The PDK used here is IHP SG13G2 with a modified .lib file: the timing, capacitance and power values were changed, while the .lef, .gds and wire RC files are unchanged. All results below are for the modified .lib, and differ from what the original PDK gives.

[src/rtl/rasterix_axi_pkg.sv]
// Shared AXI read-channel constants and payload structs for the rasterix memory slice.
package rasterix_axi_pkg;

    localparam int unsigned AXI_ID_WIDTH   = 8;
    localparam int unsigned AXI_ADDR_WIDTH = 32;
    localparam int unsigned AXI_DATA_WIDTH = 64;

    localparam logic [1:0] AXI_BURST_FIXED = 2'd0;
    localparam logic [1:0] AXI_BURST_INCR  = 2'd1;
    localparam logic [1:0] AXI_BURST_WRAP  = 2'd2;
    localparam logic [1:0] AXI_BURST_RSVD  = 2'd3;

    localparam logic [1:0] AXI_RESP_OKAY   = 2'b00;
    localparam logic [1:0] AXI_RESP_SLVERR = 2'b10;

    typedef struct packed {
        logic [AXI_ID_WIDTH-1:0]   id;
        logic [AXI_ADDR_WIDTH-1:0] addr;
        logic [7:0]                len;
        logic [2:0]                size;
        logic [1:0]                burst;
    } ar_req_t;

    typedef struct packed {
        logic [AXI_ID_WIDTH-1:0]   id;
        logic [AXI_DATA_WIDTH-1:0] data;
        logic [1:0]                resp;
        logic                      last;
    } r_beat_t;

endpackage

[src/rtl/axi_ar_fifo.sv]
// Synchronous FIFO holding accepted AR requests until the burst expander takes them.
module axi_ar_fifo
    import rasterix_axi_pkg::*;
#(
    parameter int unsigned DEPTH = 4
) (
    input  logic                         aclk,
    input  logic                         resetn,
    input  logic                         push,
    input  ar_req_t                      push_data,
    input  logic                         pop,
    output ar_req_t                      pop_data,
    output logic                         full,
    output logic                         empty,
    output logic [$clog2(DEPTH):0]       count
);

    localparam int unsigned PTR_W = $clog2(DEPTH);
    localparam int unsigned CNT_W = PTR_W + 1;

    ar_req_t            mem [DEPTH];
    logic [PTR_W-1:0]   wr_ptr;
    logic [PTR_W-1:0]   rd_ptr;
    logic               do_push;
    logic               do_pop;

    assign full     = (count == CNT_W'(DEPTH));
    assign empty    = (count == '0);
    assign do_push  = push && !full;
    assign do_pop   = pop && !empty;
    assign pop_data = mem[rd_ptr];

    // Storage array; contents need no reset since count gates visibility.
    always_ff @(posedge aclk) begin
        if (do_push) begin
            mem[wr_ptr] <= push_data;
        end
    end

    // Pointers and occupancy.
    always_ff @(posedge aclk) begin
        if (!resetn) begin
            wr_ptr <= '0;
            rd_ptr <= '0;
            count  <= '0;
        end else begin
            if (do_push) wr_ptr <= wr_ptr + PTR_W'(1);
            if (do_pop)  rd_ptr <= rd_ptr + PTR_W'(1);
            count <= count + CNT_W'(do_push) - CNT_W'(do_pop);
        end
    end

endmodule

[src/rtl/axi_read_burst_responder.sv]
// AXI4 read responder: queues AR bursts, expands them into SRAM word reads and returns R beats.
// Optional feature macro RASTERIX_AXI_WRAP_BURST_EN enables WRAP burst decoding; without it
// every WRAP request is answered as an SLVERR burst with INCR addressing.
module axi_read_burst_responder
    import rasterix_axi_pkg::*;
#(
    parameter int unsigned ADDR_WIDTH     = AXI_ADDR_WIDTH,
    parameter int unsigned DATA_WIDTH     = AXI_DATA_WIDTH,
    parameter int unsigned ID_WIDTH       = AXI_ID_WIDTH,
    parameter int unsigned MEM_ADDR_WIDTH = 16,
    parameter int unsigned AR_FIFO_DEPTH  = 4
) (
    input  logic                      aclk,
    input  logic                      resetn,
    input  logic [ID_WIDTH-1:0]       arid,
    input  logic [ADDR_WIDTH-1:0]     araddr,
    input  logic [7:0]                arlen,
    input  logic [2:0]                arsize,
    input  logic [1:0]                arburst,
    input  logic                      arvalid,
    output logic                      arready,
    output logic [ID_WIDTH-1:0]       rid,
    output logic [DATA_WIDTH-1:0]     rdata,
    output logic [1:0]                rresp,
    output logic                      rlast,
    output logic                      rvalid,
    input  logic                      rready,
    output logic [MEM_ADDR_WIDTH-1:0] memAddr,
    output logic                      memRe,
    input  logic [DATA_WIDTH-1:0]     memRdata,
    output logic                      busy
);

    localparam int unsigned LOG2B = $clog2(DATA_WIDTH / 8);
    localparam int unsigned CNT_W = $clog2(AR_FIFO_DEPTH) + 1;

    localparam logic [0:0] ST_IDLE  = 1'b0;
    localparam logic [0:0] ST_BURST = 1'b1;

    ar_req_t            push_req;
    ar_req_t            pop_req;
    logic               fifo_full;
    logic               fifo_empty;
    logic               fifo_pop;
    logic [CNT_W-1:0]   fifo_count;
    logic [CNT_W-1:0]   fifo_count_nxt;
    logic               ar_push;

    logic [0:0]         state;
    logic [0:0]         state_nxt;
    logic               issue;
    logic               credit_ok;

    logic [ADDR_WIDTH-1:0] ctx_addr;
    logic [ID_WIDTH-1:0]   ctx_id;
    logic [7:0]            ctx_cnt;
    logic [2:0]            ctx_size;
    logic [1:0]            ctx_mode;
    logic                  ctx_err;
    logic [ADDR_WIDTH-1:0] step;
    logic [ADDR_WIDTH-1:0] addr_nxt;
`ifdef RASTERIX_AXI_WRAP_BURST_EN
    logic [ADDR_WIDTH-1:0] ctx_mask;
    logic [ADDR_WIDTH-1:0] dec_mask;
`endif

    logic                  dec_wrap_ok;
    logic                  dec_err;
    logic [1:0]            dec_mode;

    logic                  infl_v;
    logic [ID_WIDTH-1:0]   infl_id;
    logic                  infl_last;
    logic [1:0]            infl_resp;

    r_beat_t               in_beat;
    r_beat_t               rbuf0;
    r_beat_t               rbuf1;
    logic [1:0]            rcount;
    logic                  r_pop;

    // Pack the AR channel into the queue payload.
    always_comb begin
        push_req       = '0;
        push_req.id    = arid;
        push_req.addr  = araddr;
        push_req.len   = arlen;
        push_req.size  = arsize;
        push_req.burst = arburst;
    end

    assign ar_push        = arvalid && arready && !fifo_full;
    assign fifo_count_nxt = fifo_count + CNT_W'(ar_push) - CNT_W'(fifo_pop);

    axi_ar_fifo #(
        .DEPTH (AR_FIFO_DEPTH)
    ) u_ar_fifo (
        .aclk      (aclk),
        .resetn    (resetn),
        .push      (ar_push),
        .push_data (push_req),
        .pop       (fifo_pop),
        .pop_data  (pop_req),
        .full      (fifo_full),
        .empty     (fifo_empty),
        .count     (fifo_count)
    );

    // arready follows next-cycle occupancy, so a pop only frees a slot one cycle later.
    always_ff @(posedge aclk) begin
        if (!resetn) arready <= 1'b0;
        else         arready <= (fifo_count_nxt != CNT_W'(AR_FIFO_DEPTH));
    end

    // Classify the request at the head of the queue: error flag and addressing mode.
    always_comb begin
        dec_wrap_ok = 1'b0;
`ifdef RASTERIX_AXI_WRAP_BURST_EN
        dec_wrap_ok = (pop_req.burst == AXI_BURST_WRAP) &&
                      (pop_req.len inside {8'd1, 8'd3, 8'd7, 8'd15});
        dec_mask    = ((ADDR_WIDTH'(pop_req.len) + ADDR_WIDTH'(1)) << pop_req.size) - ADDR_WIDTH'(1);
`endif
        dec_err = (32'(pop_req.size) > LOG2B) ||
                  (pop_req.burst == AXI_BURST_RSVD) ||
                  ((pop_req.burst == AXI_BURST_WRAP) && !dec_wrap_ok);
        if (pop_req.burst == AXI_BURST_FIXED) dec_mode = AXI_BURST_FIXED;
        else if (dec_wrap_ok)                 dec_mode = AXI_BURST_WRAP;
        else                                  dec_mode = AXI_BURST_INCR;
    end

    // Beat issue allowed when in-flight plus buffered beats, after this cycle's drain, leave room.
    assign r_pop     = rvalid && rready;
    assign credit_ok = (3'(infl_v) + 3'(rcount) - 3'(r_pop)) < 3'd2;

    // FSM state register.
    always_ff @(posedge aclk) begin
        if (!resetn) state <= ST_IDLE;
        else         state <= state_nxt;
    end

    // FSM next state: IDLE loads a burst, BURST issues one beat per credited cycle.
    always_comb begin
        state_nxt = state;
        fifo_pop  = 1'b0;
        issue     = 1'b0;
        case (state)
            ST_IDLE: begin
                if (!fifo_empty) begin
                    fifo_pop  = 1'b1;
                    state_nxt = ST_BURST;
                end
            end
            ST_BURST: begin
                if (credit_ok) begin
                    issue = 1'b1;
                    if (ctx_cnt == 8'd0) state_nxt = ST_IDLE;
                end
            end
            default: state_nxt = ST_IDLE;
        endcase
    end

    assign memRe   = issue;
    assign memAddr = ctx_addr[LOG2B +: MEM_ADDR_WIDTH];

    // Next beat address for the active burst.
    always_comb begin
        step     = ADDR_WIDTH'(1) << ctx_size;
        addr_nxt = ctx_addr + step;
        case (ctx_mode)
            AXI_BURST_FIXED: addr_nxt = ctx_addr;
`ifdef RASTERIX_AXI_WRAP_BURST_EN
            AXI_BURST_WRAP:  addr_nxt = (ctx_addr & ~ctx_mask) | ((ctx_addr + step) & ctx_mask);
`endif
            default: begin end
        endcase
    end

    // Burst context: loaded on pop, stepped on every issued beat.
    always_ff @(posedge aclk) begin
        if (!resetn) begin
            ctx_addr <= '0;
            ctx_id   <= '0;
            ctx_cnt  <= '0;
            ctx_size <= '0;
            ctx_mode <= AXI_BURST_INCR;
            ctx_err  <= 1'b0;
`ifdef RASTERIX_AXI_WRAP_BURST_EN
            ctx_mask <= '0;
`endif
        end else if (fifo_pop) begin
            ctx_addr <= pop_req.addr;
            ctx_id   <= pop_req.id;
            ctx_cnt  <= pop_req.len;
            ctx_size <= pop_req.size;
            ctx_mode <= dec_mode;
            ctx_err  <= dec_err;
`ifdef RASTERIX_AXI_WRAP_BURST_EN
            ctx_mask <= dec_mask;
`endif
        end else if (issue) begin
            ctx_addr <= addr_nxt;
            ctx_cnt  <= ctx_cnt - 8'd1;
        end
    end

    // In-flight tag for the beat whose SRAM data arrives next cycle.
    always_ff @(posedge aclk) begin
        if (!resetn) begin
            infl_v    <= 1'b0;
            infl_id   <= '0;
            infl_last <= 1'b0;
            infl_resp <= AXI_RESP_OKAY;
        end else begin
            infl_v <= issue;
            if (issue) begin
                infl_id   <= ctx_id;
                infl_last <= (ctx_cnt == 8'd0);
                infl_resp <= ctx_err ? AXI_RESP_SLVERR : AXI_RESP_OKAY;
            end
        end
    end

    always_comb begin
        in_beat      = '0;
        in_beat.id   = infl_id;
        in_beat.data = memRdata;
        in_beat.resp = infl_resp;
        in_beat.last = infl_last;
    end

    // Two-entry R output buffer; rbuf0 is the presented head.
    always_ff @(posedge aclk) begin
        if (!resetn) begin
            rbuf0  <= '0;
            rbuf1  <= '0;
            rcount <= 2'd0;
        end else begin
            case ({infl_v, r_pop})
                2'b10: begin
                    if (rcount == 2'd0) rbuf0 <= in_beat;
                    else                rbuf1 <= in_beat;
                    rcount <= rcount + 2'd1;
                end
                2'b01: begin
                    rbuf0  <= rbuf1;
                    rcount <= rcount - 2'd1;
                end
                2'b11: begin
                    if (rcount == 2'd1) begin
                        rbuf0 <= in_beat;
                    end else begin
                        rbuf0 <= rbuf1;
                        rbuf1 <= in_beat;
                    end
                end
                default: begin end
            endcase
        end
    end

    assign rvalid = (rcount != 2'd0);
    assign rid    = rbuf0.id;
    assign rdata  = rbuf0.data;
    assign rresp  = rbuf0.resp;
    assign rlast  = rbuf0.last;

    assign busy = !fifo_empty || (state == ST_BURST) || infl_v || (rcount != 2'd0);

endmodule

[config.mk]
export PLATFORM = ihp-sg13g2
export DESIGN_NAME = axi_read_burst_responder
export DESIGN_NICKNAME = d
export VERILOG_FILES = /design/src/rtl/rasterix_axi_pkg.sv /design/src/rtl/axi_ar_fifo.sv /design/src/rtl/axi_read_burst_responder.sv
export SDC_FILE = /design/constraint.sdc
export NUM_CORES = 1
export LEC_CHECK = 0
export BUFFER_PORTS_ARGS = -buffer_cell sg13g2_buf_2
export CORE_MARGIN = 25
export CORE_UTILIZATION = 55
export DETAILED_ROUTE_END_ITERATION = 12
export LIB_FILES = /design/modified/sg13g2_stdcell_typ_1p20V_25C.lib
export PLACE_DENSITY = 0.8
export REMOVE_ABC_BUFFERS = 1
export SLEW_MARGIN = 40
export SYNTH_ARGS = -nofsm -noshare
export SYNTH_HDL_FRONTEND = slang
export SYNTH_HIERARCHICAL = 1
export SYNTH_SLANG_ARGS = --single-unit
[constraint.sdc]
create_clock -name aclk -period 6 [get_ports aclk]
set_input_delay 0.3 -clock aclk [delete_from_list [all_inputs] [get_ports aclk]]
set_output_delay 0.3 -clock aclk [all_outputs]
set_load 0.1 [all_outputs]
[ihp-sg13g2_excerpts/config.mk]
# From ihp-sg13g2/config.mk (excerpt)
# The design's config.mk overrides what is set with ?=.
export DONT_USE_CELLS += \
sg13g2_lgcp_1 \
sg13g2_sighold \
sg13g2_slgcp_1 \
sg13g2_dfrbp_2
export CORE_MARGIN ?= 17.5
export PLACE_DENSITY ?= 0.65
export MIN_ROUTING_LAYER    ?= Metal2
export MAX_ROUTING_LAYER    ?= Metal5
[ihp-sg13g2_excerpts/tech.lef]
# From ihp-sg13g2/lef/sg13g2_tech.lef (excerpt)
LAYER Metal2
  TYPE ROUTING ;
  DIRECTION VERTICAL ;
  PITCH 0.48 ;
  WIDTH 0.20 ;
END Metal2
LAYER Metal3
  TYPE ROUTING ;
  DIRECTION HORIZONTAL ;
  PITCH 0.42 ;
  WIDTH 0.20 ;
END Metal3
LAYER Metal4
  TYPE ROUTING ;
  DIRECTION VERTICAL ;
  PITCH 0.48 ;
  WIDTH 0.20 ;
END Metal4
LAYER Metal5
  TYPE ROUTING ;
  DIRECTION HORIZONTAL ;
  PITCH 0.42 ;
  WIDTH 0.20 ;
END Metal5
# From ihp-sg13g2/lef/sg13g2_stdcell.lef (excerpt)
SITE CoreSite
  CLASS CORE ;
  SIZE 0.48 BY 3.78 ;
END CoreSite
[ihp-sg13g2_excerpts/setRC.tcl]
# From ihp-sg13g2/setRC.tcl (excerpt)
# kohm/um and pF/um, for estimates until the routed wires are extracted.
set_layer_rc -layer Metal2 -resistance 2.53519E-03 -capacitance 1.69121E-04
set_layer_rc -layer Metal3 -resistance 1.54329E-03 -capacitance 1.82832E-04
set_layer_rc -layer Metal4 -resistance 6.31424E-04 -capacitance 1.66454E-04
set_layer_rc -layer Metal5 -resistance 6.84051E-04 -capacitance 8.57431E-05
set_wire_rc -signal -resistance 2.07259E-03 -capacitance 1.73072E-04
set_wire_rc -clock -resistance 2.48603E-03 -capacitance 1.44812E-04
[ihp-sg13g2_excerpts/modified/cells.lib]
/* modified .lib: these are not the original PDK's values */
/* Excerpt of the modified library that the flow read. Cells: for some kinds of gate, the type with
   the most total area after synthesis (run 1). It also covers part of the worst setup path after
   layout (run 1). Some of that path's arcs have their delay table, with only the index points near
   the path's slews and loads. Where several tables fit an arc's edges, the slowest sets its delay;
   tables that set no delay on this path are left out. The other tables are samples, cut to their
   first index points. Other cells, attributes and tables are omitted. */
/* /design/modified/sg13g2_stdcell_typ_1p20V_25C.lib (modified) */
library (sg13g2_stdcell_typ_1p20V_25C) {
  delay_model : table_lookup;
  capacitive_load_unit (1,pf);
  leakage_power_unit : "1pW";
  time_unit : "1ns";
  voltage_unit : "1V";
  input_threshold_pct_fall : 50;
  input_threshold_pct_rise : 50;
  nom_voltage : 1.2;
  output_threshold_pct_fall : 50;
  output_threshold_pct_rise : 50;
  slew_lower_threshold_pct_fall : 20;
  slew_lower_threshold_pct_rise : 20;
  slew_upper_threshold_pct_fall : 80;
  slew_upper_threshold_pct_rise : 80;
  power_lut_template (POWER_7x7ds1) {
    variable_1 : input_transition_time;
    variable_2 : total_output_net_capacitance;
  }
  lu_table_template (TIMING_DELAY_7x7ds1) {
    variable_1 : input_net_transition;
    variable_2 : total_output_net_capacitance;
  }
  power_lut_template (passive_POWER_7x1ds1) {
    variable_1 : input_transition_time;
  }
  cell (sg13g2_a21oi_1) {
    area : 9.072;
    cell_leakage_power : 83.5682;
    pin (Y) {
      direction : "output";
      function : "!((A1*A2)+B1)";
      timing () {
        related_pin : "A1";
        timing_sense : negative_unate;
        timing_type : combinational;
        cell_rise (TIMING_DELAY_7x7ds1) {
          index_1 ("0.0186, 0.0966, 0.174");
          index_2 ("0.001, 0.0234, 0.039");
          values ( \
            "0.0675507, 0.257332, 0.38698", \
            "0.104613, 0.304073, 0.434331", \
            "0.124901, 0.343371, 0.475286" \
          );
        }
      }
    }
    pin (A1) {
      direction : "input";
      capacitance : 0.00370712;
      rise_capacitance : 0.00367268;
      fall_capacitance : 0.00374156;
    }
    pin (A2) {
      direction : "input";
      capacitance : 0.00375087;
      rise_capacitance : 0.00380786;
      fall_capacitance : 0.00369389;
    }
    pin (B1) {
      direction : "input";
      capacitance : 0.0035403;
      rise_capacitance : 0.00362702;
      fall_capacitance : 0.00345358;
    }
  }
  cell (sg13g2_and2_1) {
    area : 9.072;
    cell_leakage_power : 126.601;
    pin (X) {
      direction : "output";
      function : "(A*B)";
    }
    pin (A) {
      direction : "input";
      capacitance : 0.00300022;
      rise_capacitance : 0.00300236;
      fall_capacitance : 0.00299807;
    }
    pin (B) {
      direction : "input";
      capacitance : 0.00299262;
      rise_capacitance : 0.00305561;
      fall_capacitance : 0.00292963;
    }
  }
  cell (sg13g2_and2_2) {
    area : 10.8864;
    pin (X) {
      direction : "output";
      function : "(A*B)";
      timing () {
        related_pin : "B";
        timing_sense : positive_unate;
        timing_type : combinational;
        cell_fall (TIMING_DELAY_7x7ds1) {
          index_1 ("0.0966, 0.174");
          index_2 ("0.001, 0.0468");
          values ( \
            "0.115287, 0.181485", \
            "0.143651, 0.211901" \
          );
        }
      }
    }
    pin (A) {
      direction : "input";
      capacitance : 0.0029956;
      rise_capacitance : 0.00300032;
      fall_capacitance : 0.00299086;
    }
    pin (B) {
      direction : "input";
      capacitance : 0.0030128;
      rise_capacitance : 0.00308146;
      fall_capacitance : 0.00294414;
    }
  }
  cell (sg13g2_buf_1) {
    area : 7.2576;
    cell_leakage_power : 90.4599;
    pin (X) {
      direction : "output";
      function : "A";
      timing () {
        related_pin : "A";
        timing_sense : positive_unate;
        timing_type : combinational;
        cell_rise (TIMING_DELAY_7x7ds1) {
          index_1 ("0.174, 0.3294, 0.6408, 1.263");
          index_2 ("0.039, 0.0648, 0.108, 0.18");
          values ( \
            "0.276502, 0.3693, 0.524323, 0.78291", \
            "0.31758, 0.409958, 0.564799, 0.823136", \
            "0.376831, 0.469092, 0.623358, 0.881529", \
            "0.462082, 0.553606, 0.708081, 0.964911" \
          );
        }
      }
    }
    pin (A) {
      direction : "input";
      capacitance : 0.00210495;
      rise_capacitance : 0.00213224;
      fall_capacitance : 0.00207767;
    }
  }
  cell (sg13g2_dfrbpq_1) {
    area : 48.9888;
    cell_leakage_power : 464.57;
    pin (Q) {
      direction : "output";
      function : "IQ";
      timing () {
        related_pin : "CLK";
        timing_sense : non_unate;
        timing_type : rising_edge;
        cell_rise (TIMING_DELAY_7x7ds1) {
          index_1 ("0.0186, 0.0966");
          index_2 ("0.0234, 0.039, 0.0648");
          values ( \
            "0.330118, 0.394659, 0.501746", \
            "0.386956, 0.45167, 0.558223" \
          );
        }
      }
    }
    pin (CLK) {
      direction : "input";
      capacitance : 0.00265889;
      rise_capacitance : 0.00285058;
      fall_capacitance : 0.00243526;
      internal_power () {
        rise_power (passive_POWER_7x1ds1) {
          index_1 ("0.0186, 0.0966");
          values ( \
            "0.0111573, 0.0107671" \
          );
        }
      }
    }
    pin (D) {
      direction : "input";
      capacitance : 0.00136284;
      rise_capacitance : 0.00135315;
      fall_capacitance : 0.00137253;
    }
    pin (RESET_B) {
      direction : "input";
      capacitance : 0.00488319;
      rise_capacitance : 0.00489273;
      fall_capacitance : 0.00487524;
    }
    ff (IQ,IQN) {
      clear : "RESET_B'";
      clocked_on : "CLK";
      next_state : "D";
    }
  }
  cell (sg13g2_inv_1) {
    area : 5.4432;
    cell_leakage_power : 37.8019;
    pin (Y) {
      direction : "output";
      function : "!(A)";
      timing () {
        related_pin : "A";
        timing_sense : negative_unate;
        timing_type : combinational;
        cell_rise (TIMING_DELAY_7x7ds1) {
          index_1 ("0.0966, 0.174, 0.3294");
          index_2 ("0.0234, 0.039");
          values ( \
            "0.141391, 0.1913", \
            "0.178743, 0.234473", \
            "0.236527, 0.30682" \
          );
        }
      }
    }
    pin (A) {
      direction : "input";
      capacitance : 0.00364166;
      rise_capacitance : 0.00370738;
      fall_capacitance : 0.00357595;
    }
  }
  cell (sg13g2_mux2_1) {
    area : 18.144;
    cell_leakage_power : 189.681;
    pin (X) {
      direction : "output";
      function : "(!S*A0)+(S*A1)";
      timing () {
        related_pin : "S";
        timing_sense : negative_unate;
        timing_type : combinational;
        when : "(A0 * !A1)";
        cell_fall (TIMING_DELAY_7x7ds1) {
          index_1 ("0.3294, 0.6408");
          index_2 ("0.001, 0.0234, 0.039");
          values ( \
            "0.324484, 0.420156, 0.472788", \
            "0.389205, 0.484912, 0.537682" \
          );
        }
      }
      internal_power () {
        related_pin : "S";
        rise_power (POWER_7x7ds1) {
          index_1 ("0.0186, 0.0966");
          index_2 ("0.001, 0.0234, 0.039");
          values ( \
            "0.0103475, 0.0107814, 0.0108128", \
            "0.0102434, 0.0106553, 0.0107218" \
          );
        }
      }
    }
    pin (A0) {
      direction : "input";
      capacitance : 0.0035591;
      rise_capacitance : 0.00361345;
      fall_capacitance : 0.00350474;
    }
    pin (A1) {
      direction : "input";
      capacitance : 0.0036923;
      rise_capacitance : 0.00374643;
      fall_capacitance : 0.00363817;
    }
    pin (S) {
      direction : "input";
      capacitance : 0.0064644;
      rise_capacitance : 0.00652364;
      fall_capacitance : 0.00640516;
    }
  }
  cell (sg13g2_nand2_1) {
    area : 7.2576;
    cell_leakage_power : 95.0574;
    pin (Y) {
      direction : "output";
      function : "!(A*B)";
      internal_power () {
        related_pin : "B";
        rise_power (POWER_7x7ds1) {
          index_1 ("0.0186, 0.0966, 0.174");
          index_2 ("0.001, 0.0234");
          values ( \
            "0.00218669, 0.00235208", \
            "0.00201568, 0.00219948", \
            "0.0021461, 0.00213035" \
          );
        }
      }
    }
    pin (A) {
      direction : "input";
      capacitance : 0.00268391;
      rise_capacitance : 0.00272271;
      fall_capacitance : 0.00264512;
    }
    pin (B) {
      direction : "input";
      capacitance : 0.00276965;
      rise_capacitance : 0.00287931;
      fall_capacitance : 0.00265999;
    }
  }
  cell (sg13g2_nand3b_1) {
    area : 12.7008;
    pin (Y) {
      direction : "output";
      function : "!(!A_N*B*C)";
      timing () {
        related_pin : "A_N";
        timing_sense : positive_unate;
        timing_type : combinational;
        cell_fall (TIMING_DELAY_7x7ds1) {
          index_1 ("0.0186, 0.0966, 0.174");
          index_2 ("0.001, 0.0234");
          values ( \
            "0.0776711, 0.218338", \
            "0.109863, 0.25055", \
            "0.129675, 0.270437" \
          );
        }
      }
    }
    pin (A_N) {
      direction : "input";
      capacitance : 0.00206698;
      rise_capacitance : 0.00209484;
      fall_capacitance : 0.00203911;
    }
    pin (B) {
      direction : "input";
      capacitance : 0.00276497;
      rise_capacitance : 0.00286327;
      fall_capacitance : 0.00266666;
    }
    pin (C) {
      direction : "input";
      capacitance : 0.00278055;
      rise_capacitance : 0.00289337;
      fall_capacitance : 0.00266773;
    }
  }
  cell (sg13g2_nor2_1) {
    area : 7.2576;
    cell_leakage_power : 54.7295;
    pin (Y) {
      direction : "output";
      function : "!(A+B)";
    }
    pin (A) {
      direction : "input";
      capacitance : 0.00282783;
      rise_capacitance : 0.00280133;
      fall_capacitance : 0.00285434;
    }
    pin (B) {
      direction : "input";
      capacitance : 0.00271473;
      rise_capacitance : 0.00278328;
      fall_capacitance : 0.00264617;
    }
  }
  cell (sg13g2_nor2_2) {
    area : 10.8864;
    pin (Y) {
      direction : "output";
      function : "!(A+B)";
      timing () {
        related_pin : "B";
        timing_sense : negative_unate;
        timing_type : combinational;
        cell_fall (TIMING_DELAY_7x7ds1) {
          index_1 ("0.0966, 0.174, 0.3294");
          index_2 ("0.001, 0.0234, 0.039");
          values ( \
            "0.0706989, 0.159301, 0.200275", \
            "0.0889047, 0.206541, 0.258952", \
            "0.110858, 0.275148, 0.345037" \
          );
        }
      }
    }
    pin (A) {
      direction : "input";
      capacitance : 0.00539709;
      rise_capacitance : 0.00535457;
      fall_capacitance : 0.00543961;
    }
    pin (B) {
      direction : "input";
      capacitance : 0.00521202;
      rise_capacitance : 0.00534854;
      fall_capacitance : 0.00507548;
    }
  }
  cell (sg13g2_o21ai_1) {
    area : 9.072;
    cell_leakage_power : 113.976;
    pin (Y) {
      direction : "output";
      function : "!((A1+A2)*B1)";
      timing () {
        related_pin : "A1";
        timing_sense : negative_unate;
        timing_type : combinational;
        cell_rise (TIMING_DELAY_7x7ds1) {
          index_1 ("0.0186, 0.0966, 0.174");
          index_2 ("0.001, 0.0234, 0.039");
          values ( \
            "0.102936, 0.344386, 0.509715", \
            "0.146836, 0.394289, 0.560055", \
            "0.175381, 0.436998, 0.60337" \
          );
        }
      }
    }
    pin (A1) {
      direction : "input";
      capacitance : 0.00306811;
      rise_capacitance : 0.0031524;
      fall_capacitance : 0.00298382;
    }
    pin (A2) {
      direction : "input";
      capacitance : 0.00303995;
      rise_capacitance : 0.00321006;
      fall_capacitance : 0.00286983;
    }
    pin (B1) {
      direction : "input";
      capacitance : 0.00292076;
      rise_capacitance : 0.00300265;
      fall_capacitance : 0.00283887;
    }
  }
  cell (sg13g2_or2_1) {
    area : 9.072;
    cell_leakage_power : 85.0223;
    pin (X) {
      direction : "output";
      function : "(A+B)";
      timing () {
        related_pin : "A";
        timing_sense : positive_unate;
        timing_type : combinational;
        cell_rise (TIMING_DELAY_7x7ds1) {
          index_1 ("0.0186, 0.0966, 0.174");
          index_2 ("0.001, 0.0234, 0.039");
          values ( \
            "0.0563667, 0.122341, 0.165774", \
            "0.0935304, 0.160028, 0.203514", \
            "0.117497, 0.184864, 0.228309" \
          );
        }
      }
    }
    pin (A) {
      direction : "input";
      capacitance : 0.00311063;
      rise_capacitance : 0.00309872;
      fall_capacitance : 0.00312252;
    }
    pin (B) {
      direction : "input";
      capacitance : 0.00289437;
      rise_capacitance : 0.00295969;
      fall_capacitance : 0.00282904;
    }
  }
  cell (sg13g2_tiehi) {
    area : 7.2576;
    cell_leakage_power : 35.4203;
    pin (L_HI) {
      direction : "output";
      function : "1";
    }
  }
  cell (sg13g2_xnor2_1) {
    area : 14.5152;
    cell_leakage_power : 231.773;
    pin (Y) {
      direction : "output";
      function : "!(A^B)";
      timing () {
        related_pin : "A";
        timing_sense : non_unate;
        timing_type : combinational;
        cell_rise (TIMING_DELAY_7x7ds1) {
          index_1 ("0.0186, 0.0966, 0.174");
          index_2 ("0.001, 0.0234, 0.039");
          values ( \
            "0.0538521, 0.184551, 0.273584", \
            "0.0811184, 0.216397, 0.30579", \
            "0.0980567, 0.243903, 0.334069" \
          );
        }
      }
    }
    pin (A) {
      direction : "input";
      capacitance : 0.00697102;
      rise_capacitance : 0.00701218;
      fall_capacitance : 0.00692986;
    }
    pin (B) {
      direction : "input";
      capacitance : 0.0063095;
      rise_capacitance : 0.00633592;
      fall_capacitance : 0.00628309;
    }
  }
}
# results with the modified .lib
# Word-level counts from Yosys, hierarchy flattened
# Memory sizes are Yosys's and may differ from the RTL's. A register that Yosys moved wholly into a read port is not among the register bits.
# Cells that the tools add are included.
# totals
ff_bits	227
latch_bits	0
mem_bits_rw	212
romBits	0
in_bits	121
memories	1
# op_classes
add_sub_neg	12
n_mul	0
n_div	0
order_cmp	2
eq_ne	12
n_shift	1
mux	25
bitwise_logic	1
n_reduce_logical	25
# memory_table
memory	depth	width	rd	rd_ports_with_merged_regs	wr	line	source
u_ar_fifo.mem	4	53	1	1	1	axi_ar_fifo.sv:21	ar_req_t mem [DEPTH];
# op_table
operator	count
2-to-1 mux 75 bit	4
case mux 75 bit (3 select lines)	1
case mux 75 bit (2 select lines)	1
2-to-1 mux 32 bit	3
adder 32 bit	1
left shift 1 x 3 -> 32 bit, first input constant	1
2-to-1 mux 8 bit	2
2-to-1 mux 1 bit	9
subtractor 3 x 1 -> 3 bit	3
== test 2 bit, second input constant	4
logical NOT 8 bit	1
inequality test 2 bit, second input constant	4
nonzero test 2 bit	4
subtractor 8 x 1 -> 8 bit, second input constant	1
adder 2 x 1 -> 2 bit, second input constant	3
adder 3 x 1 -> 3 bit	2
logical NOT 2 bit	3
2-to-1 mux 2 bit	3
logical AND 1 bit	5
logical OR 1 bit	5
== test 2 x 1 -> 1 bit, second input constant	2
case mux 2 bit (2 select lines)	1
AND reduction 2 bit	2
adder 1 x 2 -> 3 bit	1
other kinds (11)	12

# Logic depth before layout (Yosys ltp)
# Gate-level depths: netlist (run 1).
# logic_depth
depth_word	8
ltp_mapped	13
depth_no_buf	8

# Hierarchy
# Netlist (run 1), hierarchy kept.
# modules_own_cells
mod	instances	cells_per_inst	area_per_inst_um2	seq_area_each_um2
axi_read_burst_responder	1	1110	18477.8	9944.7
axi_ar_fifo	1	576	18227.4	10826.5

# Worst setup path before layout (run 1)
# Ideal clock, no wire load.
# synth_path
path_kind	register to register
start	register u_ar_fifo.count[0]
end	register u_ar_fifo.count[2]
setup_time_ns	0.219
arrival_time_ns	2.135
required_time_ns	5.781
setup_slack_ns	3.646
stages_incl_launch_ff	12
synth_period_minus_slack_ns	2.354
path_cell_list	dfrbpq_1 buf_16 nor3_1 or2_1 buf_1 inv_1 buf_1 buf_1 buf_1 nor2b_1 a21oi_1 nor3_1
# synth_between
elab_cells_between_ends	11
cone_classes	add/sub (2); eq/ne (1); mux (2); reduce/logical (6)
# synth_rtl
element	line	source
start: declaration	axi_ar_fifo.sv:15	output logic [$clog2(DEPTH):0] count
start signal: assignment	axi_ar_fifo.sv:49	count <= count + CNT_W'(do_push) - CNT_W'(do_pop);
logical NOT 3 bit	axi_ar_fifo.sv:28	assign empty = (count == '0);
net fifo_empty	axi_read_burst_responder.sv:43	logic fifo_empty;
2-to-1 mux 1 bit	axi_read_burst_responder.sv:148	if (!fifo_empty) begin
2-to-1 mux 1 bit	axi_read_burst_responder.sv:146	case (state)
net fifo_pop	axi_read_burst_responder.sv:44	logic fifo_pop;
logical AND 1 bit	axi_ar_fifo.sv:30	assign do_pop = pop && !empty;
subtractor 3 x 1 -> 3 bit	axi_ar_fifo.sv:49	
# The timed path passes the listed nets, and every way through them passes these cells.
# A chain may end at the register's enable or synchronous reset.

# Worst setup path after layout (run 1)
# layout_path
start	register u_ar_fifo.count[1]
end	memory u_ar_fifo/mem[3][46] (netlist bit)
# layout_between
elab_chain_len	6
# layout_rtl
element	line	source
== test 3 bit	axi_ar_fifo.sv:27	assign full = (count == CNT_W'(DEPTH));
net fifo_full	axi_read_burst_responder.sv:42	logic fifo_full;
logical NOT 1 bit	axi_read_burst_responder.sv:92	assign ar_push = arvalid && arready && !fifo_full;
logical AND 1 bit	axi_read_burst_responder.sv:92	
net ar_push	axi_read_burst_responder.sv:47	logic ar_push;
logical AND 1 bit	axi_ar_fifo.sv:29	assign do_push = push && !full;
2-to-1 mux 1 bit	axi_ar_fifo.sv:35	if (do_push) begin
2-to-1 mux 1 bit (implied by the code)	axi_ar_fifo.sv:36	mem[wr_ptr] <= push_data;
end: declaration	axi_ar_fifo.sv:21	
# The timed path passes the listed nets, and every way through them passes these cells.

# The excerpt's cells in the synthesized netlist (run 1)
# synth_cells_by_type
cell	count	total_area_um2
dfrbpq_1	424	20771.3
mux2_1	288	5225.5
nand2_1	204	1480.6
o21ai_1	105	952.6
buf_1	110	798.3
and2_1	84	762.0
nor2_1	91	660.4
a21oi_1	46	417.3
xnor2_1	20	290.3
nand3b_1	9	114.3
inv_1	16	87.1
or2_1	8	72.6
tiehi	2	14.5
and2_2	1	10.9
nor2_2	1	10.9
other types (25)	277	5036.7
all cells	1686	36705.2

# Slew, load and delay along the final worst setup path (run 1)
# Extracted parasitics: loads include the wires, and delays are computed at the effective capacitance, not at the whole load.
# layout_launch
path_kind	register to register
launch_clk_at_ns	0.4149
# layout_path_arcs
cell	pins	edge_in_out	input_wire_delay_ns	in_slew_ns	output_load_pF	cell_delay_ns	out_arrival_ns
dfrbpq_1	CLK -> Q	rise -> rise	0.0000	0.0332	0.0291	0.3639	0.7788
nor2_2	B -> Y	rise -> fall	0.0007	0.1843	0.0209	0.1974	0.9769
and2_2	B -> X	fall -> fall	0.0002	0.1421	0.0166	0.1548	1.1318
nand3b_1	A_N -> Y	fall -> fall	0.0002	0.0430	0.0181	0.1952	1.3272
inv_1	A -> Y	fall -> rise	0.0001	0.1751	0.0356	0.2227	1.5501
inv_2	A -> Y	rise -> fall	0.0004	0.1881	0.0193	0.0984	1.6489
nor4_2	C -> Y	fall -> rise	0.0001	0.0719	0.0765	1.0243	2.6733
buf_1	A -> X	rise -> rise	0.0016	1.2337	0.0477	0.4881	3.1629
buf_1	A -> X	rise -> rise	0.0014	0.2645	0.0655	0.3947	3.5591
mux2_1	S -> X	rise -> fall	0.0015	0.3495	0.0048	0.3447	3.9053
# layout_path_end
arrival_time_ns	3.9053
required_time_ns	6.2270
setup_slack_ns	2.3217

# results with the modified .lib
==> summary.txt, run 1 <==
Outcome
  – Status: complete, no violations

Placed design
  – Placed insts: 2137
  – Post-DP HPWL: 45000 microns
  – Port Buffers: 201
  – RD Place Congestion: 0.574

Routing
  – DR WL Metal4: 1180 microns
  – Final WL: 57800 microns
  – DR WL/cell: 26.3 microns
  – Initial drt markers: 573
  – Wire length on Metal3: 26900 microns
  – Routed Antenna Nets: 0
  – Initial DRT Pass Iterations: 5
  – Via density: 5.54
  – Via count: 12155
  – DRC viols: 0
  – Metal2 WL: 29800 microns

GRT
  – Grt Metal3 use: 14.6%
  – Gr busiest metal: Metal2
  – Largest net degree at the start of global routing: 9
  – Total GRT Usage: 8.72%
  – First-pass GRT wire length: 89400 microns
  – Remaining Overflow, GRT: 0
  – Antenna violations before repair: 0
  – GRT Metal4 Usage: 0.105%
  – Metal2 usage: 20.8%
  – Vias in the first global route: 13054

STA
  – Final setup violation count: 0
  – Fmax: 0.272 GHz
  – Fin. Hold Viols: 0
  – RSZ-0062 raised after global routing: no
  – Minimum clock period: 3680 ps
  – Clock skew: 14.6 ps
  – Fin crit share: 61.3%
  – Worst-margin pin slew: 1230 ps
  – Slew Limit Fails: 0
  – Max-fanout violation count: 0
  – Rel. slew slack: 50.8%

Setup path
  – Critical path arrival: 3910 ps
  – Critical Path RT: 6230 ps
  – CP cell instances: nor2_2 > and2_2 > nand3b_1 > inv_1 > inv_2 > nor4_2 > buf_1 > buf_1 > mux2_1
  – CP peak stage delay: 1020 ps
  – Setup crit end kind: flip-flop
  – WS Path Type: flip-flop to flip-flop
  – CP max-delay cell: nor4_2
  – Critical path peak fanout: 8
  – Most frequent CP cell: buf_1
  – CP startpoint kind: flip-flop

Die
  – Number of tapcells: 0
  – Row cnt: 64
  – Die H: 293 microns
  – Initial Util: 55.5%
  – Core Region: 58800 sq um
  – Chip Width: 293 microns
  – Die footprint: 86100 sq um
  – IO Count: 216

Clocking
  – Register clock-pin slew on the reported worst setup and hold paths: 40 ps
  – CTS buffer count: 56
  – Post-CTS Resized: 0
  – Post-CTS Setup Bufs: 0
  – CTS max path bufs: 3
  – CTS H-tree depth: 3
  – Clock root cell: buf_8
  – CTS tree: built
  – CTS Hold Bufs: 0
  – Clk sinks: 372
  – Insertion delay to the later sink of the worst-skew pair: 420 ps

Power and ir drop
  – Switching Share: 18.3%
  – Int Power: 5.08 mW
  – Reg power frac: 62.8%
  – Power per cell area: 160 nW/um^2
  – Part of the power in the clock network: 27.3%
  – Gate power share: 9.9%
  – Max VDD drop: 2.21 mV
  – Total power: 6.21 mW
  – LEAKAGE: 1030 nW
  – Switch Pwr: 1.13 mW

Layout
  – Finished Layout Cells: 2195
  – Commonest cells after routing, fill and taps aside: dfrbpq_1, tiehi, mux2_1
  – Share of layout cells above drive strength 1: 12.5%
  – Diodes inserted: 0
  – Area of the multi-input gates: 12400 sq um
  – Area grow syn2layout: 19.0%
  – Nets@finish: 2316
  – Reg area: 18200 sq um
  – Final-layout fill cell count: 2687

Logic synthesis
  – Mapped Cells: 1564
  – Ys Warns: 4
  – Synthesized cell area: 32600 sq um
  – Avg Inst Size Synth: 20.8 sq um

Job
  – Max-Cap Viols: 0

Hold path
  – Worst hold-check path type: primary input to flip-flop
flip-flops by register name, summed over array words and instances, names as in the netlist, 2 cells and up, named ones only:
register / flops
u_ar_fifo/mem: 160
rbuf1: 74
rdata: 64
ctx_addr: 19
ctx_cnt: 8
ctx_id: 8
infl_id: 8
rid: 8
ctx_size: 3
u_ar_fifo/count: 3
rcount: 2
u_ar_fifo/rd_ptr: 2
u_ar_fifo/wr_ptr: 2
layer usage:
layer / vias to the layer above / share of wire, %
Metal1: 6599 / -
Metal5: - / 0.078
Metal3: 186 / 46
Metal2: 5367 / 51
Metal4: 3 / 2.0
through the flow:
step / hold WS, ps / setup TNS [ps] / util (%) / setup WS [ps] / cell area (sq um)
finish: 192 / 0 / 66.0 / 2320 / 38800
global route: 137 / 0 / 66.0 / 2030 / 38800
CTS: 147 / 0 / 66.0 / 2270 / 38800
detailed placement: 421 / 0 / 61.9 / 2320 / 36400
global placement: 419 / 0 / 61.9 / 2350 / 36400
floorplan: 403 / -78510 / - / -1060 / 33500
critical path: cells and delay by family (launching register included):
family	cells	cell delay, ps
buffers and inverters	4	1200
DFF	1	360
muxes	1	340
and+or+nand+nor	4	1570
final cells by class:
type	instances	share of cell area [%]
Multi-Input combinational cell	1024	32.1
Timing Repair Buffer	350	7.49
Clock buffer	57	6.16
Sequential cell	372	47.0
Clock inverter	1	0.0281
Inverter	18	0.262
Tie cell	373	6.98
power groups by stage:
stage | Combinational (mW) | Clock [mW] | Sequential [mW]
2_1_floorplan | 0.369 | 0 | 4.02
4_1_cts | 0.611 | 1.72 | 3.90
5_1_grt | 0.662 | 1.81 | 3.92
6_report | 0.612 | 1.70 | 3.90
3_5_place_dp | 0.605 | 0 | 3.94
3_3_place_gp | 0.591 | 0 | 3.93
path summary, 6_finish.rpt:
kind,start,end,slack [ps],cells past startpoint
worst min-delay path,araddr[5],u_ar_fifo/mem[0][18],190,2
worst min register to register,ctx_id[2],infl_id[2],430,2
worst max register to register,u_ar_fifo/count[1],u_ar_fifo/mem[3][46],2320,9
worst max-delay path,u_ar_fifo/count[1],u_ar_fifo/mem[3][46],2320,9
Power figures use the tool's default switching activity.
==> run 2: changes to the inputs <==
--- a/config.mk
+++ b/config.mk
@@ -5,12 +5,13 @@
 export SDC_FILE = /design/constraint.sdc
 export NUM_CORES = 1
 export LEC_CHECK = 0
+export ABC_AREA = 1
 export BUFFER_PORTS_ARGS = -buffer_cell sg13g2_buf_2
 export CORE_MARGIN = 25
-export CORE_UTILIZATION = 55
+export CORE_UTILIZATION = 54
 export DETAILED_ROUTE_END_ITERATION = 12
 export LIB_FILES = /design/modified/sg13g2_stdcell_typ_1p20V_25C.lib
-export PLACE_DENSITY = 0.8
+export PLACE_DENSITY = 0.81
 export REMOVE_ABC_BUFFERS = 1
 export SLEW_MARGIN = 40
 export SYNTH_ARGS = -nofsm -noshare
==> constraint.sdc (replaced) <==
create_clock -name aclk -period 3 [get_ports aclk]
set_input_delay 0.15 -clock aclk [delete_from_list [all_inputs] [get_ports aclk]]
set_output_delay 0.15 -clock aclk [all_outputs]
set_load 0.1 [all_outputs]
# results with the modified .lib
==> run 2 against run 1 <==
Net effect:
- fmax is 33% higher
- register-to-register slack worse by 2100 ps
- synthesized cell count grew 49%
- global-route usage grew 0.17 points
- critical path type unchanged
- combinational power increased to 9.4 times the previous value
==> summary.txt, run 2 <==
GRT
  – First-pass GRT wire length: 102000 microns (was 89400 microns)
  – Total GRT Usage: 8.89% (was 8.72%)
  – Vias in the first global route: 16008 (was 13054)
  – Antenna violations before repair: 0 (unchanged)
  – Remaining Overflow, GRT: 0 (unchanged)
  – Largest net degree at the start of global routing: 9 (unchanged)

Power and ir drop
  – LEAKAGE: 1150 nW (was 1030 nW)
  – Power per cell area: 444 nW/um^2 (was 160 nW/um^2)
  – Max VDD drop: 9.62 mV (was 2.21 mV)
  – Total power: 18.4 mW (was 6.21 mW)

Clocking
  – CTS max path bufs: 3 (unchanged)
  – CTS tree: built (unchanged)
  – Clock root cell: buf_8 (unchanged)
  – Insertion delay to the later sink of the worst-skew pair: 430 ps (was 420 ps)
  – CTS Hold Bufs: 0 (unchanged)
  – CTS H-tree depth: 3 (unchanged)
  – Clk sinks: 372 (unchanged)
  – Register clock-pin slew on the reported worst setup and hold paths: 40 ps (about the same)
  – CTS buffer count: 56 (unchanged)

STA
  – Fmax: 0.362 GHz (was 0.272 GHz)
  – Clock skew: 8.89 ps (was 14.6 ps)
  – Slew Limit Fails: 0 (unchanged)
  – Worst-margin pin slew: 409 ps (was 1230 ps)
  – Hold slack: 41.4 ps (was 192 ps)
  – RSZ-0062 raised after global routing: no (unchanged)
  – Minimum clock period: 2760 ps (was 3680 ps)
  – Rel. slew slack: 83.7% (was 50.8%)
  – Final setup violation count: 0 (unchanged)
  – Fin. Hold Viols: 0 (unchanged)
  – Max-fanout violation count: 0 (unchanged)
  – Fin crit share: 92.1% (was 61.3%)

Placed design
  – RD Place Congestion: 0.559 (was 0.574)
  – Post-DP HPWL: 51400 microns (was 45000 microns)
  – Port Buffers: 201 (unchanged)

Layout
  – Max FFs per register: 160 (unchanged)
  – Biggest register: u_ar_fifo/mem (unchanged)
  – Nets@finish: 3128 (was 2316)
  – Reg area: 18200 sq um (unchanged)
  – Area grow syn2layout: 18.2% (was 19.0%)
  – Area of the multi-input gates: 11900 sq um (was 12400 sq um)
  – Diodes inserted: 0 (unchanged)
  – Leading cell type in the layout, fill and taps excluded: o21ai_1
  – Final-layout fill cell count: 3259 (was 2687)
  – Share of layout cells above drive strength 1: 10.3% (was 12.5%)
  – Commonest cells after routing, fill and taps aside: o21ai_1, inv_1, dfrbpq_1, tiehi, nand2_1 (was dfrbpq_1, tiehi, mux2_1)

Routing
  – DRC viols: 0 (unchanged)
  – Initial DRT Pass Iterations: 5 (unchanged)
  – Initial drt markers: 725 (was 573)
  – Final WL: 65200 microns (was 57800 microns)
  – Routed Antenna Nets: 0 (unchanged)
  – DR WL/cell: 21.7 microns (was 26.3 microns)
  – Via count: 15955 (was 12155)
  – Via density: 5.31 (was 5.54)

Logic synthesis
  – Mapped Cells: 2332 (was 1564)
  – Synthesized cell area: 35100 sq um (was 32600 sq um)
  – Ys Warns: 4 (unchanged)
  – Avg Inst Size Synth: 15.0 sq um (was 20.8 sq um)

Die
  – IO Count: 216 (unchanged)
  – Die footprint: 92900 sq um (was 86100 sq um)
  – Initial Util: 54.5% (was 55.5%)
  – Core Region: 64300 sq um (was 58800 sq um)
  – Die H: 305 microns (was 293 microns)
  – Row cnt: 67 (was 64)
  – Chip Width: 305 microns (was 293 microns)
  – Number of tapcells: 0 (unchanged)

Hold path
  – HP Start: araddr[5] (unchanged)
  – Worst hold-check path type: primary input to flip-flop (unchanged)
  – Hold Path Sink: u_ar_fifo/mem[2][18] (was u_ar_fifo/mem[0][18])
  – Hold depth: 3 (was 2)

Setup path
  – Setup crit end kind: flip-flop (unchanged)
  – CP top delay family: simple AND/OR/NAND/NOR gates (unchanged)
  – Critical Path RT: 3260 ps (was 6230 ps)
  – CP peak stage delay: 390 ps (was 1020 ps)
  – Critical path buffer and inverter count: 5 (was 4)
  – Most frequent CP cell: nand2_2 (was buf_1)
  – Reg2reg setup slack: 240 ps (was 2320 ps)
  – Critical path arrival: 3020 ps (was 3910 ps)
  – CP max-delay cell: dfrbpq_1 (was nor4_2)
  – Critical Path Start: ctx_size[1] (was u_ar_fifo/count[1])
  – WS Path Type: flip-flop to flip-flop (unchanged)
  – Critical path peak fanout: 5 (was 8)
  – Worst reg2reg endpoint: ctx_addr[18] (was u_ar_fifo/mem[3][46])
  – Worst R2R Start: ctx_size[1] (was u_ar_fifo/count[1])
  – CP startpoint kind: flip-flop (unchanged)
  – Worst R2R Path Depth: 27 (was 9)
  – Critical Path Stages: 27 (was 9)

Outcome
  – Status: complete, no violations (unchanged)

Job
  – Max-Cap Viols: 0 (unchanged)
-- run 2: cell types whose count changed in the layout (fill, tap and decap cells not counted), moves of 45 or more --
cell / change
o21ai_1: +494
inv_1: +457
mux2_1: -236
a21o_1: +170
nand2_1: +124
nor2_1: -91
and2_1: -84
buf_1: +66
nand2b_1: +57
a21oi_1: -45
-- run 2: worst min-delay path, delay by kind of cell --
kind            cells  cell delay [ps]
compound gates      1              110
buf+inv             2              150
-- run 2: repair_timing --
item | 4_1_cts | 5_1_grt
resized for setup | 0 | 0
setup endpoints to repair | 0 | 3
setup buffers | 0 | 2
-- run 2: worst max-delay path by stage --
stage / to / slack (ps)
finish: ctx_addr[18] / 240
global route: ctx_addr[18] / 5
CTS: ctx_addr[18] / 210
global placement: ctx_addr[18] / 360
detailed placement: ctx_addr[18] / 250
floorplan: rdata[0] / -5030
-- run 2: cell type report --
| type | count | area share [%] |
|---|---|---|
| clock inverter | 1 | 0.0263 |
| inverter | 485 | 6.50 |
| sequential | 372 | 44.0 |
| clock buffer | 57 | 5.77 |
| tie | 373 | 6.53 |
| multi-input combinational | 1291 | 28.7 |
| timing repair buffer | 428 | 8.48 |
-- run 2: layer usage --
metal	part of all wire [%]	global-route usage (%)	wire, microns	up-vias
Metal4	2.3	0	1500	2
Metal3	45	14.5	29200	288
Metal1	-	-	-	8611
Metal5	0.0015	0	1	-
Metal2	53	21.7	34500	7054
-- run 2: power by group --
part / switching [mW] / internal, mW / total [mW]
clock network: 1.36 / 2.05 / 3.41
logic: 3.93 / 1.80 / 5.73
registers: 0.531 / 8.73 / 9.26
total: 5.82 / 12.6 / 18.4
-- run 2: per-stage QoR --
| step | TNS [ps] | setup WS [ps] | util (%) | instance area (sq um) | std cells |
|---|---|---|---|---|---|
| 2_1_floorplan | -477860 | -5030 | - | 35500 | 2521 |
| 3_3_place_gp | 0 | 360 | 60.7 | 39000 | 2947 |
| 3_5_place_dp | 0 | 247 | 60.7 | 39000 | 2947 |
| 4_1_cts | 0 | 208 | 64.4 | 41400 | 3005 |
| 5_1_grt | 0 | 5.45 | 64.4 | 41400 | 3007 |
| 6_report | 0 | 237 | 64.4 | 41400 | 3007 |
==> run 3: changes to the inputs <==
--- a/config.mk
+++ b/config.mk
@@ -13,7 +13,6 @@
 export LIB_FILES = /design/modified/sg13g2_stdcell_typ_1p20V_25C.lib
 export PLACE_DENSITY = 0.81
 export REMOVE_ABC_BUFFERS = 1
-export SLEW_MARGIN = 40
 export SYNTH_ARGS = -nofsm -noshare
 export SYNTH_HDL_FRONTEND = slang
 export SYNTH_HIERARCHICAL = 1
==> constraint.sdc (replaced) <==
create_clock -name aclk -period 2.4 [get_ports aclk]
set_input_delay 0.12 -clock aclk [delete_from_list [all_inputs] [get_ports aclk]]
set_output_delay 0.12 -clock aclk [all_outputs]
set_load 0.1 [all_outputs]
# results with the modified .lib
==> run 3 against run 2 <==
Net effect:
- the run now ends with negative setup slack unresolved
- die area is the same
- wire length grew 5.7%
- setup slack lost 480 ps
- final area grew 3.0%
- sequential share of layout area shrank 1.3 points
- final cell count grew 3.2%
- non-clock buffer count grew 97
- hold slack lost 3.0 ps
==> summary.txt, run 3 (same netlist as run 2, synthesis figures left out) <==
Layout
  – Util after Layout: 66.4% (was 64.4%)
  – Share of layout cells above drive strength 1: 12.4% (was 10.3%)
  – Biggest register: u_ar_fifo/mem (unchanged)
  – Commonest cells after routing, fill and taps aside: o21ai_1, inv_1, tiehi (was o21ai_1, inv_1, dfrbpq_1, tiehi, nand2_1)
  – Diodes inserted: 0 (unchanged)
  – Max FFs per register: 160 (unchanged)
  – Area grow syn2layout: 21.8% (was 18.2%)
  – Nets@finish: 3225 (was 3128)
  – Final-layout fill cell count: 3108 (was 3259)
  – Leading cell type in the layout, fill and taps excluded: o21ai_1 (unchanged)

GRT
  – First-pass GRT wire length: 109000 microns (was 102000 microns)
  – Remaining Overflow, GRT: 0 (unchanged)
  – Antenna violations before repair: 0 (unchanged)
  – Largest net degree at the start of global routing: 9 (unchanged)
  – Total GRT Usage: 9.55% (was 8.89%)
  – Vias in the first global route: 16761 (was 16008)

STA
  – Fin crit share: 110% (was 92.1%)
  – Worst-margin pin slew: 450 ps (was 409 ps)
  – Rel. slew slack: 82.0% (was 83.7%)
  – Hold slack: 38.4 ps (was 41.4 ps)
  – RSZ-0062 raised after global routing: yes (was no)
  – Slack of the critical path: -238 ps (was 237 ps)
  – Clock skew: 15.1 ps (was 8.89 ps)
  – Max-fanout violation count: 0 (unchanged)
  – Minimum clock period: 2640 ps (was 2760 ps)
  – Final setup violation count: 10 (was 0)
  – Fin. Hold Viols: 0 (unchanged)
  – Fmax: 0.379 GHz (was 0.362 GHz)
  – Slew Limit Fails: 0 (unchanged)

Die
  – Row cnt: 67 (unchanged)
  – Initial Util: 54.5% (unchanged)
  – Die footprint: 92900 sq um (unchanged)
  – Core Region: 64300 sq um (unchanged)
  – IO Count: 216 (unchanged)
  – Die H: 305 microns (unchanged)
  – Number of tapcells: 0 (unchanged)
  – Chip Width: 305 microns (unchanged)

Routing
  – DR WL Metal4: 2750 microns (was 1500 microns)
  – Wire length on Metal3: 29200 microns (about the same)
  – DRC viols: 0 (unchanged)
  – Final WL: 68900 microns (was 65200 microns)
  – Initial DRT Pass Iterations: 5 (unchanged)
  – Via density: 5.41 (was 5.31)
  – Initial drt markers: 1016 (was 725)
  – Routed Antenna Nets: 0 (unchanged)
  – Via count: 16800 (was 15955)
  – Metal2 WL: 36900 microns (was 34500 microns)
  – DR WL/cell: 22.2 microns (was 21.7 microns)

Power and ir drop
  – Part of the power in the clock network: 18.3% (was 18.5%)
  – Gate power share: 32.3% (was 31.1%)
  – Power per cell area: 548 nW/um^2 (was 444 nW/um^2)
  – Int Power: 15.9 mW (was 12.6 mW)
  – Switching Share: 32.0% (was 31.6%)
  – Max VDD drop: 21.1 mV (was 9.62 mV)
  – Switch Pwr: 7.49 mW (was 5.82 mW)
  – LEAKAGE: 1130 nW (was 1150 nW)
  – Reg power frac: 49.5% (was 50.3%)

Setup path
  – Critical Path Start: ctx_size[1] (unchanged)
  – Setup crit end kind: flip-flop (unchanged)
  – WS Path Type: flip-flop to flip-flop (unchanged)
  – Critical path peak fanout: 3 (was 5)
  – Reg2reg setup slack: -240 ps (was 240 ps)
  – Worst R2R Path Depth: 26 (was 27)
  – Worst R2R Start: ctx_size[1] (unchanged)
  – CP startpoint kind: flip-flop (unchanged)
  – CP peak stage delay: 340 ps (was 390 ps)
  – Critical path arrival: 2900 ps (was 3020 ps)
  – CP top delay family: simple AND/OR/NAND/NOR gates (unchanged)
  – Critical Path RT: 2660 ps (was 3260 ps)
  – Most frequent CP cell: nand2_2 (unchanged)
  – Critical Path Stages: 26 (was 27)
  – CP max-delay cell: dfrbpq_2 (was dfrbpq_1)
  – Critical path buffer and inverter count: 5 (unchanged)
  – Worst reg2reg endpoint: ctx_addr[13] (was ctx_addr[18])

Job
  – Max-Cap Viols: 0 (unchanged)

Placed design
  – Port Buffers: 201 (unchanged)
  – RD Place Congestion: 0.563 (was 0.559)
  – Post-DP HPWL: 52900 microns (was 51400 microns)

Hold path
  – Hold Path Sink: rbuf1[66] (was u_ar_fifo/mem[2][18])
  – Worst hold-check path type: primary input to flip-flop (unchanged)
  – Hold depth: 3 (unchanged)
  – HP Start: memRdata[63] (was araddr[5])

Clocking
  – Insertion delay to the later sink of the worst-skew pair: 430 ps (about the same)
  – CTS max path bufs: 3 (unchanged)
  – CTS buffer count: 56 (unchanged)
  – Clock root cell: buf_8 (unchanged)
  – CTS tree: built (unchanged)
  – Clk sinks: 372 (unchanged)
  – Register clock-pin slew on the reported worst setup and hold paths: 40 ps (about the same)
  – CTS H-tree depth: 3 (unchanged)

Outcome
  – Status: finished with violations (was complete, no violations)
  – Failing checks: negative setup slack
-- run 3: final cells by class --
cell class | instances | area (sq um) | share of cell area [%]
Inverter | 485 | 2700 | 6.33
Clock inverter | 1 | 10.9 | 0.0255
Sequential cell | 372 | 18200 | 42.7
Timing Repair Buffer | 525 | 4740 | 11.1
Clock buffer | 57 | 2390 | 5.60
Tie cell | 373 | 2710 | 6.34
Multi-Input combinational cell | 1291 | 11900 | 27.9
-- run 3: layer usage --
layer   up-vias  share of wire [%]  track usage (%)
Metal2     7497                 54             24.4
Metal1     8829                  -                -
Metal5        -              0.086                0
Metal3      468                 42             14.5
Metal4        6                4.0            0.307
-- run 3: worst register-to-register path, stage delays in order (launching register included) --
cell and delay, ps:
dfrbpq_2 340, inv_8 40, nand3_1 160, xnor2_1 170
nand2_2 80, nand2_2 50, nand2_2 70, nand2_2 50
nand2_2 60, nand2_2 50, nand2_2 60, nand2_2 50
nand2_2 60, nand2_2 40, nand2_2 60, nand3_1 70
nand4_1 200, inv_2 70, buf_1 110, nand2_2 60
inv_2 50, nand2_2 50, xnor2_1 110, o21ai_1 200
o21ai_1 130, nand2_1 60, inv_1 40
-- run 3: worst max path at each step --
stage	endpoint
finish	ctx_addr[13]
global route	ctx_addr[13]
CTS	ctx_addr[13]
detailed placement	ctx_addr[13]
global placement	ctx_addr[15]
floorplan	rdata[0]
-- run 3: power groups by stage --
stage | clock [mW] | combinational (mW) | sequential (mW)
floorplan | 0 | 4.16 | 13.1
global placement | 0 | 7.08 | 11.6
detailed placement | 0 | 7.32 | 11.6
CTS | 4.30 | 7.44 | 11.6
global route | 4.53 | 8.28 | 11.7
finish | 4.27 | 7.56 | 11.6
-- run 3: what timing repair did --
action / in CTS / in global routing
endpoints found under the hold margin: 19 / 2
gates cloned: 0 / 0
resized for setup: 8 / 13
hold buffers: 10 / 2
pin swaps: 2 / 5
endpoints found under the setup margin: 8 / 35
setup buffers: 58 / 8
-- run 3: stage by stage --
step | worst slack (ps) | instances | instance area, sq um | TNS, ps | power [mW]
after floorplan | -5630 | 2521 | 35500 | -690460 | 17.2
after global placement | -63.5 | 2990 | 39700 | -88.9 | 18.7
after detailed placement | -220 | 2990 | 39700 | -1140 | 19.0
after CTS | -88.8 | 3114 | 42700 | -499 | 23.3
after global routing | -431 | 3104 | 42700 | -3750 | 24.5
final | -238 | 3104 | 42700 | -1550 | 23.4
